The PDK used here is ASAP7 with modified .lib files: the timing, capacitance and power values were changed, while the .lef, .gds and wire RC files are unchanged. All results below are for the modified .lib, and differ from what the original PDK gives.

--- config.mk ---
export PLATFORM = asap7
export DESIGN_NAME = icache_flat
export DESIGN_NICKNAME = d
export VERILOG_FILES = /design/src/rtl/icache_pkg.sv /design/src/rtl/icache_if.sv /design/src/rtl/icache_data_array.sv /design/src/rtl/icache.sv /design/src/flat_wrapper.sv
export SDC_FILE = /design/constraint.sdc
export NUM_CORES = 2
export LEC_CHECK = 0
export BUFFER_PORTS_ARGS = -buffer_cell BUFx3_ASAP7_75t_R
export CAP_MARGIN = 10
export CORE_MARGIN = 1.5
export CORE_UTILIZATION = 61
export CORNER = TC
export DETAILED_ROUTE_END_ITERATION = 6
export PLACE_DENSITY = 0.82
export SLEW_MARGIN = 20
export SYNTH_ARGS = -nofsm -noshare
export SYNTH_HDL_FRONTEND = slang
export SYNTH_SLANG_ARGS = --single-unit
export TC_NLDM_LIB_FILES = /design/modified/asap7sc7p5t_AO_RVT_TT_nldm_211120.lib /design/modified/asap7sc7p5t_INVBUF_RVT_TT_nldm_220122.lib /design/modified/asap7sc7p5t_OA_RVT_TT_nldm_211120.lib /design/modified/asap7sc7p5t_SIMPLE_RVT_TT_nldm_211120.lib /design/modified/asap7sc7p5t_SEQ_RVT_TT_nldm_220123.lib
--- constraint.sdc ---
# times in ps, capacitances in fF
create_clock -name i_clk -period 990 [get_ports i_clk]
set_input_delay 0 -clock i_clk [delete_from_list [all_inputs] [get_ports i_clk]]
set_output_delay 0 -clock i_clk [all_outputs]
set_load 2 [all_outputs]
--- src/rtl/icache_pkg.sv ---
// Shared types and address-split helpers for the direct-mapped instruction cache.
package icache_pkg;

    localparam int DEF_ADDRESS_WIDTH = 32;
    localparam int DEF_INSTR_WIDTH   = 32;
    localparam int DEF_NUM_LINES     = 16;
    localparam int DEF_LINE_WORDS    = 4;
    localparam int MAX_ADDR_W        = 64;

    typedef enum logic [1:0] {IDLE, REQ, REFILL, RESP} icache_state_e;
    typedef logic [MAX_ADDR_W-1:0] addr_t;

    function automatic int off_bits(input int line_words);
        return $clog2(line_words);
    endfunction

    function automatic int idx_bits(input int num_lines);
        return $clog2(num_lines);
    endfunction

    function automatic int tag_bits(input int aw, input int num_lines, input int line_words);
        return aw - $clog2(num_lines) - $clog2(line_words) - 2;
    endfunction

    function automatic addr_t get_off(input addr_t addr, input int line_words);
        return (addr >> 2) & ((addr_t'(1) << off_bits(line_words)) - addr_t'(1));
    endfunction

    function automatic addr_t get_idx(input addr_t addr, input int line_words, input int num_lines);
        return (addr >> (off_bits(line_words) + 2)) & ((addr_t'(1) << idx_bits(num_lines)) - addr_t'(1));
    endfunction

    function automatic addr_t get_tag(input addr_t addr, input int line_words, input int num_lines);
        return addr >> (off_bits(line_words) + idx_bits(num_lines) + 2);
    endfunction

endpackage

--- src/rtl/icache_if.sv ---
// Line-refill bus between the instruction cache (master) and main memory (slave).
interface icache_if #(
    parameter int AW = 32,
    parameter int DW = 32
);
    logic          mem_req;
    logic [AW-1:0] mem_addr;
    logic          mem_gnt;
    logic          mem_valid;
    logic [DW-1:0] mem_data;

    modport master (output mem_req, mem_addr, input mem_gnt, mem_valid, mem_data);
    modport slave  (input mem_req, mem_addr, output mem_gnt, mem_valid, mem_data);
endinterface

--- src/rtl/icache_data_array.sv ---
// Line data and tag storage: synchronous write, asynchronous read. Valid bits live in the parent.
module icache_data_array #(
    parameter int DW         = 32,
    parameter int NUM_LINES  = 16,
    parameter int LINE_WORDS = 4,
    parameter int TAG_W      = 24
) (
    input  logic                          i_clk,
    input  logic                          i_we,
    input  logic [$clog2(NUM_LINES)-1:0]  i_wr_idx,
    input  logic [$clog2(LINE_WORDS)-1:0] i_wr_off,
    input  logic [DW-1:0]                 i_wr_data,
    input  logic                          i_tag_we,
    input  logic [TAG_W-1:0]              i_wr_tag,
    input  logic [$clog2(NUM_LINES)-1:0]  i_rd_idx,
    input  logic [$clog2(LINE_WORDS)-1:0] i_rd_off,
    output logic [DW-1:0]                 o_rd_data,
    output logic [TAG_W-1:0]              o_rd_tag
);

    logic [DW-1:0]    r_data [NUM_LINES][LINE_WORDS];
    logic [TAG_W-1:0] r_tag  [NUM_LINES];

    always_ff @(posedge i_clk) begin
        if (i_we)
            r_data[i_wr_idx][i_wr_off] <= i_wr_data;
        if (i_tag_we)
            r_tag[i_wr_idx] <= i_wr_tag;
    end

    assign o_rd_data = r_data[i_rd_idx][i_rd_off];
    assign o_rd_tag  = r_tag[i_rd_idx];

endmodule

--- src/rtl/icache.sv ---
// Direct-mapped read-only instruction cache with whole-line refill and full invalidate.
// Optional hit/miss counters are enabled by defining ICACHE_STATS_EN.
module icache
    import icache_pkg::*;
#(
    parameter int ADDRESS_WIDTH = DEF_ADDRESS_WIDTH,
    parameter int INSTR_WIDTH   = DEF_INSTR_WIDTH,
    parameter int NUM_LINES     = DEF_NUM_LINES,
    parameter int LINE_WORDS    = DEF_LINE_WORDS
) (
    input  logic                     i_clk,
    input  logic                     i_rst,
    input  logic [ADDRESS_WIDTH-1:0] i_pc,
    input  logic                     i_instr_rd,
    output logic [INSTR_WIDTH-1:0]   o_instr,
    output logic                     o_icache_done,
    input  logic                     i_flush,
    output logic                     o_busy,
`ifdef ICACHE_STATS_EN
    output logic [31:0]              o_hit_cnt,
    output logic [31:0]              o_miss_cnt,
`endif
    icache_if.master                 mem_if
);

    localparam int OFF_W = off_bits(LINE_WORDS);
    localparam int IDX_W = idx_bits(NUM_LINES);
    localparam int TAG_W = tag_bits(ADDRESS_WIDTH, NUM_LINES, LINE_WORDS);

    icache_state_e            r_state, w_next;
    logic [NUM_LINES-1:0]     r_valid;
    logic                     r_flush_pend;
    logic                     r_hit_done;
    logic [INSTR_WIDTH-1:0]   r_instr;
    logic [ADDRESS_WIDTH-1:0] r_mem_addr;
    logic [IDX_W-1:0]         r_idx;
    logic [OFF_W-1:0]         r_off;
    logic [TAG_W-1:0]         r_tag;
    logic [OFF_W-1:0]         r_cnt;

    logic [IDX_W-1:0]         w_pc_idx, w_rd_idx;
    logic [OFF_W-1:0]         w_pc_off, w_rd_off;
    logic [TAG_W-1:0]         w_pc_tag, w_rd_tag;
    logic [INSTR_WIDTH-1:0]   w_rd_data;
    logic                     w_lookup, w_hit, w_miss, w_beat, w_last, w_flush_any;

    assign w_pc_off = OFF_W'(get_off(addr_t'(i_pc), LINE_WORDS));
    assign w_pc_idx = IDX_W'(get_idx(addr_t'(i_pc), LINE_WORDS, NUM_LINES));
    assign w_pc_tag = TAG_W'(get_tag(addr_t'(i_pc), LINE_WORDS, NUM_LINES));

    // Lookups index by the live PC; once a miss is latched the array is addressed by the saved line.
    assign w_rd_idx = (r_state == IDLE) ? w_pc_idx : r_idx;
    assign w_rd_off = (r_state == IDLE) ? w_pc_off : r_off;

    // The cycle carrying a hit's done pulse ignores the still-held read strobe.
    assign w_lookup    = (r_state == IDLE) && i_instr_rd && !r_hit_done;
    assign w_hit       = w_lookup && !i_flush && r_valid[w_pc_idx] && (w_rd_tag == w_pc_tag);
    assign w_miss      = w_lookup && !w_hit;
    assign w_beat      = (r_state == REFILL) && mem_if.mem_valid;
    assign w_last      = w_beat && (r_cnt == OFF_W'(LINE_WORDS - 1));
    assign w_flush_any = r_flush_pend || i_flush;

    icache_data_array #(
        .DW         (INSTR_WIDTH),
        .NUM_LINES  (NUM_LINES),
        .LINE_WORDS (LINE_WORDS),
        .TAG_W      (TAG_W)
    ) u_array (
        .i_clk     (i_clk),
        .i_we      (w_beat),
        .i_wr_idx  (r_idx),
        .i_wr_off  (r_cnt),
        .i_wr_data (mem_if.mem_data),
        .i_tag_we  (w_last),
        .i_wr_tag  (r_tag),
        .i_rd_idx  (w_rd_idx),
        .i_rd_off  (w_rd_off),
        .o_rd_data (w_rd_data),
        .o_rd_tag  (w_rd_tag)
    );

    always_ff @(posedge i_clk or negedge i_rst) begin
        if (!i_rst)
            r_state <= IDLE;
        else
            r_state <= w_next;
    end

    always_comb begin
        w_next = r_state;
        case (r_state)
            IDLE:    if (w_miss) w_next = REQ;
            REQ:     if (mem_if.mem_gnt) w_next = REFILL;
            REFILL:  if (w_last) w_next = RESP;
            RESP:    w_next = IDLE;
            default: w_next = IDLE;
        endcase
    end

    always_comb begin
        mem_if.mem_req  = (r_state == REQ);
        mem_if.mem_addr = r_mem_addr;
        o_busy          = (r_state != IDLE);
        o_icache_done   = r_hit_done || (r_state == RESP);
        o_instr         = r_instr;
    end

    always_ff @(posedge i_clk or negedge i_rst) begin
        if (!i_rst) begin
            r_valid      <= '0;
            r_flush_pend <= 1'b0;
            r_hit_done   <= 1'b0;
            r_instr      <= '0;
            r_mem_addr   <= '0;
            r_idx        <= '0;
            r_off        <= '0;
            r_tag        <= '0;
            r_cnt        <= '0;
        end else begin
            r_hit_done <= w_hit;
            if (w_hit)
                r_instr <= w_rd_data;
            if (w_miss) begin
                r_idx      <= w_pc_idx;
                r_off      <= w_pc_off;
                r_tag      <= w_pc_tag;
                r_mem_addr <= {w_pc_tag, w_pc_idx, {(OFF_W + 2){1'b0}}};
            end
            if (r_state == REQ && mem_if.mem_gnt)
                r_cnt <= '0;
            else if (w_beat)
                r_cnt <= r_cnt + OFF_W'(1);
            // The requested word may be the one arriving on the last beat, not yet in the array.
            if (w_last)
                r_instr <= (r_off == r_cnt) ? mem_if.mem_data : w_rd_data;
            if (r_state == IDLE && i_flush)
                r_valid <= '0;
            else if (r_state == RESP && w_flush_any)
                r_valid <= '0;
            else if (w_last && !w_flush_any)
                r_valid[r_idx] <= 1'b1;
            if (r_state == RESP)
                r_flush_pend <= 1'b0;
            else if (r_state != IDLE && i_flush)
                r_flush_pend <= 1'b1;
        end
    end

`ifdef ICACHE_STATS_EN
    logic [31:0] r_hit_cnt, r_miss_cnt;

    always_ff @(posedge i_clk or negedge i_rst) begin
        if (!i_rst) begin
            r_hit_cnt  <= '0;
            r_miss_cnt <= '0;
        end else begin
            if (w_hit && r_hit_cnt != '1)
                r_hit_cnt <= r_hit_cnt + 32'd1;
            if (w_miss && r_miss_cnt != '1)
                r_miss_cnt <= r_miss_cnt + 32'd1;
        end
    end

    assign o_hit_cnt  = r_hit_cnt;
    assign o_miss_cnt = r_miss_cnt;
`endif

endmodule

--- src/flat_wrapper.sv ---
// flat-port wrapper written by rule: the top's interface ports become plain ports
module icache_flat import icache_pkg::*;
#(
    parameter int ADDRESS_WIDTH = DEF_ADDRESS_WIDTH,
    parameter int INSTR_WIDTH   = DEF_INSTR_WIDTH,
    parameter int NUM_LINES     = DEF_NUM_LINES,
    parameter int LINE_WORDS    = DEF_LINE_WORDS
)
  (i_clk, i_rst, i_pc, i_instr_rd, o_instr, o_icache_done, i_flush, o_busy, mem_if_mem_req, mem_if_mem_addr, mem_if_mem_gnt, mem_if_mem_valid, mem_if_mem_data);
  icache_if #(.AW(32), .DW(32)) mem_if_i ();
  input  logic i_clk;
  input  logic i_rst;
  input  logic [ADDRESS_WIDTH-1:0] i_pc;
  input  logic i_instr_rd;
  output logic [INSTR_WIDTH-1:0] o_instr;
  output logic o_icache_done;
  input  logic i_flush;
  output logic o_busy;
  output wire logic [$bits(mem_if_i.mem_req)-1:0] mem_if_mem_req;
  output wire logic [$bits(mem_if_i.mem_addr)-1:0] mem_if_mem_addr;
  input wire logic [$bits(mem_if_i.mem_gnt)-1:0] mem_if_mem_gnt;
  input wire logic [$bits(mem_if_i.mem_valid)-1:0] mem_if_mem_valid;
  input wire logic [$bits(mem_if_i.mem_data)-1:0] mem_if_mem_data;
  assign mem_if_mem_req = mem_if_i.mem_req;
  assign mem_if_mem_addr = mem_if_i.mem_addr;
  assign mem_if_i.mem_gnt = mem_if_mem_gnt;
  assign mem_if_i.mem_valid = mem_if_mem_valid;
  assign mem_if_i.mem_data = mem_if_mem_data;
  icache #(.ADDRESS_WIDTH(ADDRESS_WIDTH), .INSTR_WIDTH(INSTR_WIDTH), .NUM_LINES(NUM_LINES), .LINE_WORDS(LINE_WORDS)) u_core (.i_clk(i_clk), .i_rst(i_rst), .i_pc(i_pc), .i_instr_rd(i_instr_rd), .o_instr(o_instr), .o_icache_done(o_icache_done), .i_flush(i_flush), .o_busy(o_busy), .mem_if(mem_if_i));
endmodule
--- asap7_excerpts/config.mk ---
# From asap7/config.mk (excerpt)
# The design's config.mk overrides what is set with ?=.
export DONT_USE_CELLS          = *x1p*_ASAP7* *xp*_ASAP7*
export DONT_USE_CELLS          += SDF* ICG*
export PLACE_DENSITY ?= 0.60
export MIN_ROUTING_LAYER       ?= M2
export MIN_CLK_ROUTING_LAYER   ?= M4
export MAX_ROUTING_LAYER       ?= M7
--- asap7_excerpts/tech.lef ---
# From asap7/lef/asap7_tech_1x_201209.lef (excerpt)
LAYER M2
  TYPE ROUTING ;
  DIRECTION HORIZONTAL ;
  WIDTH 0.018 ;
  PITCH 0.045 0.036 ;
END M2
LAYER M3
  TYPE ROUTING ;
  DIRECTION VERTICAL ;
  PITCH 0.036 ;
  WIDTH 0.018 ;
END M3
LAYER M4
  TYPE ROUTING ;
  DIRECTION HORIZONTAL ;
  PITCH 0.048 ;
  WIDTH 0.024 ;
END M4
LAYER M5
  TYPE ROUTING ;
  DIRECTION VERTICAL ;
  PITCH 0.048 ;
  WIDTH 0.024 ;
END M5
LAYER M6
  TYPE ROUTING ;
  DIRECTION HORIZONTAL ;
  PITCH 0.064 ;
  WIDTH 0.032 ;
END M6
LAYER M7
  TYPE ROUTING ;
  DIRECTION VERTICAL ;
  PITCH 0.064 ;
  WIDTH 0.032 ;
  TYPE ROUTING ;
  DIRECTION VERTICAL ;
END M7
# From asap7/lef/asap7sc7p5t_28_R_1x_220121a.lef (excerpt)
SITE asap7sc7p5t
  CLASS CORE ;
  SIZE 0.054 BY 0.270 ;
END asap7sc7p5t
--- asap7_excerpts/setRC.tcl ---
# From asap7/setRC.tcl (excerpt)
# kohm/um and fF/um, for estimates until the routed wires are extracted.
set_layer_rc -layer M2 -resistance 4.62311E-02 -capacitance 1.84542E-01
set_layer_rc -layer M3 -resistance 3.63251E-02 -capacitance 1.53955E-01
set_layer_rc -layer M4 -resistance 2.03083E-02 -capacitance 1.89434E-01
set_layer_rc -layer M5 -resistance 1.93005E-02 -capacitance 1.71593E-01
set_layer_rc -layer M6 -resistance 1.18619E-02 -capacitance 1.76146E-01
set_layer_rc -layer M7 -resistance 1.25311E-02 -capacitance 1.47030E-01
set_wire_rc -signal -resistance 3.23151E-02 -capacitance 1.73323E-01
set_wire_rc -clock -resistance 5.13971E-02 -capacitance 1.44549E-01
--- asap7_excerpts/modified/cells.lib ---
/* Modified .lib (not the original ASAP7 values) */
/* An excerpt, not the whole library; the values are the modified ones that the flow read. Cells:
   for some kinds of gate, the type with the most instances after synthesis. Some cells of the worst
   setup path after layout are included. Delay tables are given for some arcs of that path, cut to
   the rows and columns near its slews and loads. Of an arc's conditions, only those that set its
   delay on the path are kept. The other tables are samples, cut to their first index points. Units
   and nominal conditions, the same in each file, are given once. Other cells, attributes and tables
   are omitted. */
/* /design/modified/asap7sc7p5t_AO_RVT_TT_nldm_211120.lib (modified) */
library (asap7sc7p5t_AO_RVT_TT_nldm_211120) {
  delay_model : table_lookup;
  capacitive_load_unit (1,ff);
  leakage_power_unit : "1pW";
  time_unit : "1ps";
  voltage_unit : "1V";
  nom_voltage : 0.7;
  lu_table_template (delay_template_7x7_x1) {
    variable_1 : input_net_transition;
    variable_2 : total_output_net_capacitance;
  }
  power_lut_template (power_template_7x7_x1) {
    variable_1 : input_transition_time;
    variable_2 : total_output_net_capacitance;
  }
  cell (AO21x1_ASAP7_75t_R) {
    area : 0.08748;
    leakage_power () {
      value : 308.186;
    }
    pin (Y) {
      direction : output;
      function : "(A1 * A2) + (B)";
      internal_power () {
        related_pin : "B";
        when : "(!A1 * !A2)";
        rise_power (power_template_7x7_x1) {
          index_1 ("5, 10");
          index_2 ("0.72, 1.44");
          values ( \
            "0.110168, 0.114587", \
            "0.105634, 0.109803" \
          );
        }
      }
    }
    pin (A1) {
      direction : input;
      capacitance : 0.67279;
      rise_capacitance : 0.67279;
      fall_capacitance : 0.66245;
    }
    pin (A2) {
      direction : input;
      capacitance : 0.689724;
      rise_capacitance : 0.689724;
      fall_capacitance : 0.689228;
    }
    pin (B) {
      direction : input;
      capacitance : 0.690592;
      rise_capacitance : 0.683057;
      fall_capacitance : 0.690592;
    }
  }
  cell (AO32x1_ASAP7_75t_R) {
    area : 0.11664;
    pin (Y) {
      direction : output;
      function : "(A1 * A2 * A3) + (B1 * B2)";
      timing () {
        related_pin : "A3";
        timing_sense : positive_unate;
        timing_type : combinational;
        when : "(A1 * A2 * B1 * !B2)";
        cell_fall (delay_template_7x7_x1) {
          index_1 ("20, 40");
          index_2 ("2.88, 5.76, 11.52");
          values ( \
            "46.1373, 56.9495, 77.3412", \
            "51.6592, 62.4856, 82.8821" \
          );
        }
      }
    }
    pin (A1) {
      direction : input;
      capacitance : 0.607903;
      rise_capacitance : 0.603198;
      fall_capacitance : 0.607903;
    }
    pin (A2) {
      direction : input;
      capacitance : 0.504415;
      rise_capacitance : 0.504415;
      fall_capacitance : 0.49995;
    }
    pin (A3) {
      direction : input;
      capacitance : 0.563046;
      rise_capacitance : 0.563046;
      fall_capacitance : 0.557872;
    }
    pin (B1) {
      direction : input;
      capacitance : 0.536092;
      rise_capacitance : 0.536092;
      fall_capacitance : 0.536075;
    }
    pin (B2) {
      direction : input;
      capacitance : 0.485371;
      rise_capacitance : 0.485371;
      fall_capacitance : 0.478524;
    }
  }
}
/* /design/modified/asap7sc7p5t_INVBUF_RVT_TT_nldm_220122.lib (modified) */
library (asap7sc7p5t_INVBUF_RVT_TT_nldm_211120) {
  lu_table_template (delay_template_7x7_x1) {
    variable_1 : input_net_transition;
    variable_2 : total_output_net_capacitance;
  }
  cell (BUFx2_ASAP7_75t_R) {
    area : 0.0729;
    leakage_power () {
      value : 342.429;
    }
    pin (Y) {
      direction : output;
      function : "A";
    }
    pin (A) {
      direction : input;
      capacitance : 0.518251;
      rise_capacitance : 0.518251;
      fall_capacitance : 0.518203;
    }
  }
  cell (BUFx6f_ASAP7_75t_R) {
    area : 0.1458;
    pin (Y) {
      direction : output;
      function : "A";
      timing () {
        related_pin : "A";
        timing_sense : positive_unate;
        timing_type : combinational;
        cell_fall (delay_template_7x7_x1) {
          index_1 ("40, 80");
          index_2 ("11.52, 23.04");
          values ( \
            "44.5563, 53.5478", \
            "56.0924, 65.3167" \
          );
        }
      }
    }
    pin (A) {
      direction : input;
      capacitance : 1.16678;
      rise_capacitance : 1.16564;
      fall_capacitance : 1.16678;
    }
  }
  cell (INVx1_ASAP7_75t_R) {
    area : 0.04374;
    leakage_power () {
      value : 111.015;
    }
    pin (Y) {
      direction : output;
      function : "!A";
      timing () {
        related_pin : "A";
        timing_sense : negative_unate;
        timing_type : combinational;
        cell_rise (delay_template_7x7_x1) {
          index_1 ("5, 10");
          index_2 ("0.72, 1.44, 2.88");
          values ( \
            "8.49579, 12.1047, 19.1579", \
            "10.7002, 14.2876, 21.2949" \
          );
        }
      }
    }
    pin (A) {
      direction : input;
      capacitance : 0.52074;
      rise_capacitance : 0.52074;
      fall_capacitance : 0.520503;
    }
  }
}
/* /design/modified/asap7sc7p5t_OA_RVT_TT_nldm_211120.lib (modified) */
library (asap7sc7p5t_OA_RVT_TT_nldm_211120) {
  lu_table_template (delay_template_7x7_x1) {
    variable_1 : input_net_transition;
    variable_2 : total_output_net_capacitance;
  }
  cell (OA21x2_ASAP7_75t_R) {
    area : 0.10206;
    leakage_power () {
      value : 334.305;
    }
    pin (Y) {
      direction : output;
      function : "(A1 * B) + (A2 * B)";
    }
    pin (A1) {
      direction : input;
      capacitance : 0.64898;
      rise_capacitance : 0.64016;
      fall_capacitance : 0.64898;
    }
    pin (A2) {
      direction : input;
      capacitance : 0.684322;
      rise_capacitance : 0.683191;
      fall_capacitance : 0.684322;
    }
    pin (B) {
      direction : input;
      capacitance : 0.670005;
      rise_capacitance : 0.670005;
      fall_capacitance : 0.66118;
    }
  }
  cell (OAI21x1_ASAP7_75t_R) {
    area : 0.11664;
    pin (Y) {
      direction : output;
      function : "(!A1 * !A2) + (!B)";
      timing () {
        related_pin : "B";
        timing_sense : negative_unate;
        timing_type : combinational;
        when : "(!A1 * A2)";
        cell_fall (delay_template_7x7_x1) {
          index_1 ("80, 160");
          index_2 ("1.44, 2.88");
          values ( \
            "43.0783, 56.0701", \
            "56.0563, 73.2899" \
          );
        }
      }
    }
    pin (A1) {
      direction : input;
      capacitance : 1.30151;
      rise_capacitance : 1.30151;
      fall_capacitance : 1.28355;
    }
    pin (A2) {
      direction : input;
      capacitance : 1.11442;
      rise_capacitance : 1.11442;
      fall_capacitance : 1.11433;
    }
    pin (B) {
      direction : input;
      capacitance : 1.46331;
      rise_capacitance : 1.4608;
      fall_capacitance : 1.46331;
    }
  }
}
/* /design/modified/asap7sc7p5t_SIMPLE_RVT_TT_nldm_211120.lib (modified) */
library (asap7sc7p5t_SIMPLE_RVT_TT_nldm_211120) {
  lu_table_template (delay_template_7x7_x1) {
    variable_1 : input_net_transition;
    variable_2 : total_output_net_capacitance;
  }
  power_lut_template (power_template_7x7_x1) {
    variable_1 : input_transition_time;
    variable_2 : total_output_net_capacitance;
  }
  cell (AND2x2_ASAP7_75t_R) {
    area : 0.08748;
    pin (Y) {
      direction : output;
      function : "(A * B)";
      timing () {
        related_pin : "B";
        timing_sense : positive_unate;
        timing_type : combinational;
        cell_rise (delay_template_7x7_x1) {
          index_1 ("40, 80, 160");
          index_2 ("2.88, 5.76, 11.52");
          values ( \
            "58.4764, 69.7999, 90.6435", \
            "70.5441, 81.9542, 103.033", \
            "86.6785, 98.1629, 119.17" \
          );
        }
      }
    }
    pin (A) {
      direction : input;
      capacitance : 0.454326;
      rise_capacitance : 0.454326;
      fall_capacitance : 0.441897;
    }
    pin (B) {
      direction : input;
      capacitance : 0.494743;
      rise_capacitance : 0.494463;
      fall_capacitance : 0.494743;
    }
  }
  cell (AND3x1_ASAP7_75t_R) {
    area : 0.08748;
    leakage_power () {
      value : 144.087;
    }
    pin (Y) {
      direction : output;
      function : "(A * B * C)";
    }
    pin (A) {
      direction : input;
      capacitance : 0.55437;
      rise_capacitance : 0.553756;
      fall_capacitance : 0.55437;
    }
    pin (B) {
      direction : input;
      capacitance : 0.519834;
      rise_capacitance : 0.519834;
      fall_capacitance : 0.508635;
    }
    pin (C) {
      direction : input;
      capacitance : 0.519153;
      rise_capacitance : 0.519153;
      fall_capacitance : 0.50692;
    }
  }
  cell (NAND2x1_ASAP7_75t_R) {
    area : 0.08748;
    leakage_power () {
      value : 166.961;
    }
    pin (Y) {
      direction : output;
      function : "(!A) + (!B)";
    }
    pin (A) {
      direction : input;
      capacitance : 1.13871;
      rise_capacitance : 1.13871;
      fall_capacitance : 1.09707;
    }
    pin (B) {
      direction : input;
      capacitance : 1.13888;
      rise_capacitance : 1.13717;
      fall_capacitance : 1.13888;
    }
  }
  cell (NAND3x2_ASAP7_75t_R) {
    area : 0.2916;
    pin (Y) {
      direction : output;
      function : "(!A) + (!B) + (!C)";
      timing () {
        related_pin : "C";
        timing_sense : negative_unate;
        timing_type : combinational;
        cell_rise (delay_template_7x7_x1) {
          index_1 ("20, 40");
          index_2 ("2.88, 5.76, 11.52, 23.04");
          values ( \
            "27.2234, 34.4674, 48.4313, 75.9299", \
            "36.1674, 43.4499, 57.4832, 84.8098" \
          );
        }
      }
    }
    pin (A) {
      direction : input;
      capacitance : 3.04042;
      rise_capacitance : 3.03099;
      fall_capacitance : 3.04042;
    }
    pin (B) {
      direction : input;
      capacitance : 2.97203;
      rise_capacitance : 2.97203;
      fall_capacitance : 2.85494;
    }
    pin (C) {
      direction : input;
      capacitance : 2.74237;
      rise_capacitance : 2.74237;
      fall_capacitance : 2.60788;
    }
  }
  cell (NOR2x1_ASAP7_75t_R) {
    area : 0.08748;
    leakage_power () {
      value : 220.749;
    }
    pin (Y) {
      direction : output;
      function : "(!A * !B)";
      timing () {
        related_pin : "B";
        timing_sense : negative_unate;
        timing_type : combinational;
        cell_rise (delay_template_7x7_x1) {
          index_1 ("40, 80, 160");
          index_2 ("1.44, 2.88, 5.76");
          values ( \
            "40.6237, 55.4426, 78.5001", \
            "52.4524, 72.2386, 103.219", \
            "67.4242, 94.3507, 135.491" \
          );
        }
      }
      internal_power () {
        related_pin : "B";
        rise_power (power_template_7x7_x1) {
          index_1 ("5, 10");
          index_2 ("0.72, 1.44, 2.88");
          values ( \
            "0.262293, 0.267434, 0.271127", \
            "0.253977, 0.261887, 0.264081" \
          );
        }
      }
    }
    pin (A) {
      direction : input;
      capacitance : 1.20163;
      rise_capacitance : 1.15649;
      fall_capacitance : 1.20163;
    }
    pin (B) {
      direction : input;
      capacitance : 1.22062;
      rise_capacitance : 1.22062;
      fall_capacitance : 1.21765;
    }
  }
  cell (OR3x1_ASAP7_75t_R) {
    area : 0.08748;
    leakage_power () {
      value : 202.512;
    }
    pin (Y) {
      direction : output;
      function : "(A) + (B) + (C)";
      timing () {
        related_pin : "C";
        timing_sense : positive_unate;
        timing_type : combinational;
        cell_fall (delay_template_7x7_x1) {
          index_1 ("40, 80, 160");
          index_2 ("0.72, 1.44, 2.88");
          values ( \
            "63.7762, 70.414, 81.3329", \
            "73.4397, 80.3595, 91.6576", \
            "87.7432, 95.1413, 107.063" \
          );
        }
      }
    }
    pin (A) {
      direction : input;
      capacitance : 0.68615;
      rise_capacitance : 0.68615;
      fall_capacitance : 0.683718;
    }
    pin (B) {
      direction : input;
      capacitance : 0.641552;
      rise_capacitance : 0.628422;
      fall_capacitance : 0.641552;
    }
    pin (C) {
      direction : input;
      capacitance : 0.641884;
      rise_capacitance : 0.627529;
      fall_capacitance : 0.641884;
    }
  }
  cell (TIEHIx1_ASAP7_75t_R) {
    area : 0.04374;
    leakage_power () {
      value : 1.72736;
    }
    pin (H) {
      direction : output;
      function : "1";
    }
  }
  cell (XOR2x2_ASAP7_75t_R) {
    area : 0.16038;
    leakage_power () {
      value : 363.728;
    }
    pin (Y) {
      direction : output;
      function : "(A * !B) + (!A * B)";
      timing () {
        related_pin : "A";
        timing_sense : positive_unate;
        timing_type : combinational;
        when : "!B";
        cell_rise (delay_template_7x7_x1) {
          index_1 ("5, 10, 20");
          index_2 ("1.44, 2.88");
          values ( \
            "42.779, 50.0342", \
            "45.0193, 52.2694", \
            "49.1731, 56.3895" \
          );
        }
      }
    }
    pin (A) {
      direction : input;
      capacitance : 0.90242;
      rise_capacitance : 0.822364;
      fall_capacitance : 0.90242;
    }
    pin (B) {
      direction : input;
      capacitance : 0.95259;
      rise_capacitance : 0.95259;
      fall_capacitance : 0.94505;
    }
  }
}
/* /design/modified/asap7sc7p5t_SEQ_RVT_TT_nldm_220123.lib (modified) */
library (asap7sc7p5t_SEQ_RVT_TT_nldm_220123) {
  lu_table_template (delay_template_7x7) {
    variable_1 : input_net_transition;
    variable_2 : total_output_net_capacitance;
  }
  power_lut_template (passive_power_template_7x1) {
    variable_1 : input_transition_time;
  }
  cell (DFFASRHQNx1_ASAP7_75t_R) {
    area : 0.37908;
    pin (QN) {
      direction : output;
      function : "IQN";
      timing () {
        related_pin : "CLK";
        timing_sense : non_unate;
        timing_type : rising_edge;
        cell_fall (delay_template_7x7) {
          index_1 ("20, 40");
          index_2 ("1.44, 2.88, 5.76");
          values ( \
            "80.9176, 92.5519, 109.744", \
            "88.1688, 99.8066, 117.004" \
          );
        }
      }
    }
    pin (CLK) {
      direction : input;
      capacitance : 0.384206;
      rise_capacitance : 0.384206;
      fall_capacitance : 0.38271;
    }
    pin (D) {
      direction : input;
      capacitance : 0.466194;
      rise_capacitance : 0.466194;
      fall_capacitance : 0.463767;
    }
    pin (RESETN) {
      direction : input;
      capacitance : 0.614026;
      rise_capacitance : 0.614026;
      fall_capacitance : 0.611979;
    }
    pin (SETN) {
      direction : input;
      capacitance : 0.895944;
      rise_capacitance : 0.894109;
      fall_capacitance : 0.895944;
    }
    ff (IQN,IQNN) {
      clear : "!SETN";
      clocked_on : "CLK";
      next_state : "!D";
      preset : "!RESETN";
    }
  }
  cell (DFFHQNx1_ASAP7_75t_R) {
    area : 0.2916;
    leakage_power () {
      value : 395.148;
    }
    pin (QN) {
      direction : output;
      function : "IQN";
    }
    pin (CLK) {
      direction : input;
      capacitance : 0.394031;
      rise_capacitance : 0.393808;
      fall_capacitance : 0.394031;
      internal_power () {
        when : "(!D * !QN)";
        fall_power (passive_power_template_7x1) {
          index_1 ("5, 10");
          values ( \
            "0.728773, 0.724414" \
          );
        }
      }
    }
    pin (D) {
      direction : input;
      capacitance : 0.463822;
      rise_capacitance : 0.463822;
      fall_capacitance : 0.461236;
    }
    ff (IQN,IQNN) {
      clocked_on : "CLK";
      next_state : "!D";
    }
  }
}
Results with the modified .lib:
# The excerpt's cells in the synthesized netlist
# synth_cell_usage
cell_type	n	area_um2
AO21x1	2950	258.066
DFFHQNx1	2432	709.171
NOR2x1	2077	181.696
BUFx2	1289	93.968
AND3x1	1140	99.727
NAND2x1	663	57.999
OA21x2	533	54.398
AND2x2	257	22.482
OR3x1	196	17.146
INVx1	121	5.293
DFFASRHQNx1	84	31.843
OAI21x1	36	4.199
AO32x1	30	3.499
XOR2x2	11	1.764
BUFx6f	10	1.458
NAND3x2	3	0.875
TIEHIx1	1	0.044
types not in the excerpt (34)	1094	145.552
all cells	12927	1689.180

# Slew, load and delay along the final worst setup path
# Loads are pin plus wire capacitance. Wire resistance can move a delay away from a plain table lookup.
# layout_launch
path_kind	register to register
launch_clk_at_ps	174.3
# layout_arcs
cell_type	pins	edge_in_out	wire_delay_in_ps	input_slew_ps	fanout	output_load_fF	arc_delay_ps
DFFASRHQNx1	CLK -> QN	rise -> fall	0.0	22.8	3	3.11	94.8
BUFx6f	A -> Y	fall -> fall	0.2	51.3	8	11.71	47.0
NAND3x2	C -> Y	fall -> rise	2.2	27.6	9	8.76	44.8
AND2x2	B -> Y	rise -> rise	0.6	64.1	4	4.11	70.4
BUFx6f	A -> Y	rise -> rise	0.5	44.2	35	58.79	62.4
BUFx3	A -> Y	rise -> rise	42.4	184.3	35	46.90	125.3
OAI21x1	A2 -> Y	rise -> fall	30.7	228.5	1	0.58	40.6
AO32x1	B1 -> Y	fall -> fall	0.0	58.4	1	0.75	46.7
OR3x1	B -> Y	fall -> fall	0.1	15.6	1	0.67	54.2
AO32x1	A3 -> Y	fall -> fall	0.1	26.0	1	4.39	52.6
NOR2x1	B -> Y	fall -> rise	2.0	42.4	1	4.67	70.2
OAI21x1	B -> Y	rise -> fall	2.2	101.7	2	2.47	56.5
OR3x1	C -> Y	fall -> fall	0.6	81.2	1	0.59	72.4
OA211x2	B -> Y	fall -> fall	0.0	22.1	1	0.73	66.2
# layout_capture
arrival_time_ps	1160.2
t_required_ps	1148.4
path_slack_ps	-11.8

Results with the modified .lib:
==> impl_metrics.ini <==
[run_status]
outcome = finished with violations
violations = negative setup slack

[pwr]
totalPowerFinal_mw = 15.3
intPower_mw = 10.4
combPwrFrac = 0.414
p_leak_nw = 3630
power_frac_seq = 0.403
power_density_nw_per_um2 = 8620
peakVddDrop_mv = 3.88
clkPwrFrac = 0.183
power.switching_mw = 4.96
netSwitchingFraction = 0.323

[global_route]
m4_usage = 0.0796
grt_use_m3 = 0.350
grt_overflow = 0
grt_max_degree = 144
grt_most_used_layer = M2
grt_pass1_vias = 109000
grt_usage = 0.176
globalRoutem2Util = 0.394
grt_pass1_wl_um = 68100

[synth]
ys_ff_latch = 2516
synth_top_flop_cell = DFFHQNx1
synth-async-reset-ratio = 0.0334
synthTopCellsByCount = 2950 x AO21x1, 2432 x DFFHQNx1, 2077 x NOR2x1
netlist_instances = 12900
syn_avg_cell_area_um2 = 0.131
syn_area_um2 = 1690
synth.top_cells.by_area = DFFHQNx1 42%, AO21x1 15%, NOR2x1 11%
yosysWarnings = 1
synth_cell_types = 51
yosys.area.top_type = DFFHQNx1
ys_seq_area_frac = 0.439
synth_top_area_frac = 0.420
yosysMostFrequentCell = AO21x1

[place]
portBuffers = 130
routabilityCongestion = 0.647
place_hpwl_um = 29300

[worst_setup_path]
cp_slowest_cell = BUFx3
critPathTopFamily = simple AND/OR/NAND/NOR gates
worstPathMaxFanout = 35
crit_path_end_kind = flip-flop
crit_chain = BUFx6f > NAND3x2 > AND2x2 > BUFx6f > BUFx3 > OAI21x1 > AO32x1 > OR3x1 > AO32x1 > NOR2x1 > OAI21x1 > OR3x1 > OA211x2
cp_num_buf_inv = 3
r2r_cells = 13
worstSetupStartpointType = flip-flop
cp.required_ps = 1148
max_stage_delay_ps = 125
path_class = reg2reg
crit_cells = 13
cp.arrival_ps = 1160

[floorplanning]
die-area_um2 = 3090
io_pins = 137
placementRows = 194
start_util = 0.613
fp.dieW_um = 55.6
core_um2 = 2750
die_h_um = 55.6

[clocking]
cts_htree_levels = 3
cts.path.max_buffers = 4
clockRootBuffer = BUFx16f
clock_latency_ps = 187
cts.sinks = 2516
clk_pin_slew_ps = 23
cts_tree = done
numCtsBuffers = 125

[routing]
detail-route-antenna-nets = 0
dr_total_vias = 127000
drtIter0Drc = 4280
firstDrtPassIters = 5
m2_length_um = 14000
via_per_inst = 9.42
route.m4.wl_um = 9670
m3_length_um = 22500
wl_um = 48100
wl_per_cell_um = 3.57
drc_errors = 0

[timing]
fin_crit_ps = 1002
rsz0062_at_grt = yes
worst-slew-pin-transition_ps = 308
max_freq_mhz = 998
tns_ps = -63.9
setup_viol_count_final = 20
hold_violations = 0
relSlewSlack = 0.0364
skew_ps = 23.2
setup_ws_ps = -11.8
slew_violations = 0
fin_crit_sh = 1.01

[final_layout]
n_antenna_cell = 0
syn2layout_area_growth_pct = 5.33
nets = 12900
fill_cells = 12300
drive_gt1_frac = 0.208

[hold_path]
hold_class = in2reg
min_delay_path_depth = 6

[job]
maxCapViolations = 0
## power by group through the flow
stage	clock network [mW]	registers, mW	logic (mW)
finish	2.80	6.18	6.35
global route	2.87	6.22	6.47
CTS	2.78	6.17	6.13
detailed placement	0	6.34	6.03
global placement	0	6.33	5.98
floorplan	0	6.28	4.97
## tightest hold or removal path, delay by kind of cell
kind | cells | cell delay (ps)
buf+inv | 5 | 169
compound gates | 1 | 37
## cell usage in the layout (no fill, tap or decap), drive strengths merged, types with 12 or more instances in the layout
master,netlist,layout
AO21,2951,2951
DFFHQN,2432,2432
NOR2,2077,2077
BUF,1427,1268
AND3,1141,1141
NAND2,663,663
OA21,533,533
AND2,258,259
OA211,222,222
OR3,196,196
INV,121,159
OA222,124,124
AO221,90,90
OR4,86,86
DFFASRHQN,84,84
TIEHI,1,84
OAI22,73,73
OA22,63,63
OA33,58,58
AND4,43,43
AOI211,42,42
AO33,37,37
OAI21,36,36
AO32,30,30
OR2,26,26
AOI22,16,16
AND5,13,13
NOR3,13,13
AOI21,12,12
## final timing paths
| check | slack [ps] | end | start |
|---|---|---|---|
| worst max-delay path | -12 | u_core.o_instr[13]$_DFFE_PN0P_ | u_core.r_state[1]$_DFFE_PN0P_ |
| worst min-delay path | 11 | u_core.u_array.r_data[4][8]$_DFFE_PP_ | mem_if_mem_data[8] |
| worst max register to register | -12 | u_core.o_instr[13]$_DFFE_PN0P_ | u_core.r_state[1]$_DFFE_PN0P_ |
| worst min register to register | 82 | u_core.r_tag[4]$_DFFE_PN0P_ | u_core.r_tag[4]$_DFFE_PN0P_ |
| max in group asynchronous | 876 | u_core.mem_if.mem_addr[7]$_DFFE_PN0P_ | i_rst |
| min in group asynchronous | 42 | u_core.o_instr[12]$_DFFE_PN0P_ | i_rst |
## area by class of cell
| class | instances | area (um^2) | share of cell area |
|---|---|---|---|
| flip-flops and latches | 2516 | 741 | 0.416 |
| tie cells | 88 | 3.85 | 0.00216 |
| multi-input cells | 8862 | 835 | 0.469 |
| well taps | 584 | 17.0 | 0.00957 |
| inverters | 121 | 5.29 | 0.00297 |
| clock buffers | 180 | 62.5 | 0.0351 |
| repair buffers | 1088 | 108 | 0.0609 |
| clock inverters | 46 | 6.17 | 0.00347 |
## layer usage
metal | vias up | part of all wire
M1 | 44300 | -
M6 | 24 | 0.0049
M3 | 13100 | 0.47
M2 | 68100 | 0.29
M5 | 118 | 0.034
M4 | 1355 | 0.20
M7 | - | 0.00096
## kinds of logic (layout without fill, tap and decap cells)
family                 Yosys count  in the layout  share of synthesized area
XOR/XNOR                        17             17                    0.00163
AO/OA/AOI/OAI                 4312           4312                      0.255
AND/OR/NAND/NOR               4532           4533                      0.238
buffers and inverters         1548           1435                     0.0673
flip-flops                    2516           2516                      0.439
other                            2             88                  0.0000518
## state kept, by name (all words and copies together), names as in the netlist
register,flops
u_core.r_tag,24
u_core.r_off,2
u_core.r_hit_done,1
u_core.r_flush_pend,1
u_core.mem_if.mem_addr,1
u_core.r_cnt,2
u_core.u_array.r_tag,384
u_core.r_valid,16
u_core.o_instr,32
u_core.r_state,2
u_core.r_idx,3
u_core.u_array.r_data,2048
## per-stage QoR
stage | setup slack [ps] | hold slack [ps] | cells | area (um^2) | utilization
floorplan | 76.1 | -27.1 | 13000 | 1690 | -
global placement | -16.4 | 37.9 | 12800 | 1670 | 0.605
detailed placement | -11.2 | 42.2 | 12800 | 1670 | 0.606
CTS | 0.719 | 0.0832 | 13500 | 1770 | 0.642
global route | -9.15 | 2.49 | 13500 | 1780 | 0.646
finish | -11.8 | 11.2 | 13500 | 1780 | 0.646
## timing repair
| item | 4_1_cts | 5_1_grt |
|---|---|---|
| hold endpoints to repair | 2082 | 0 |
| pin swaps | 7 | 26 |
| setup buffers | 2 | 16 |
| setup endpoints to repair | 24 | 49 |
| hold buffers | 437 | 0 |
| gates cloned | 0 | 9 |
No activity file was read; power rests on OpenSTA's default activity.
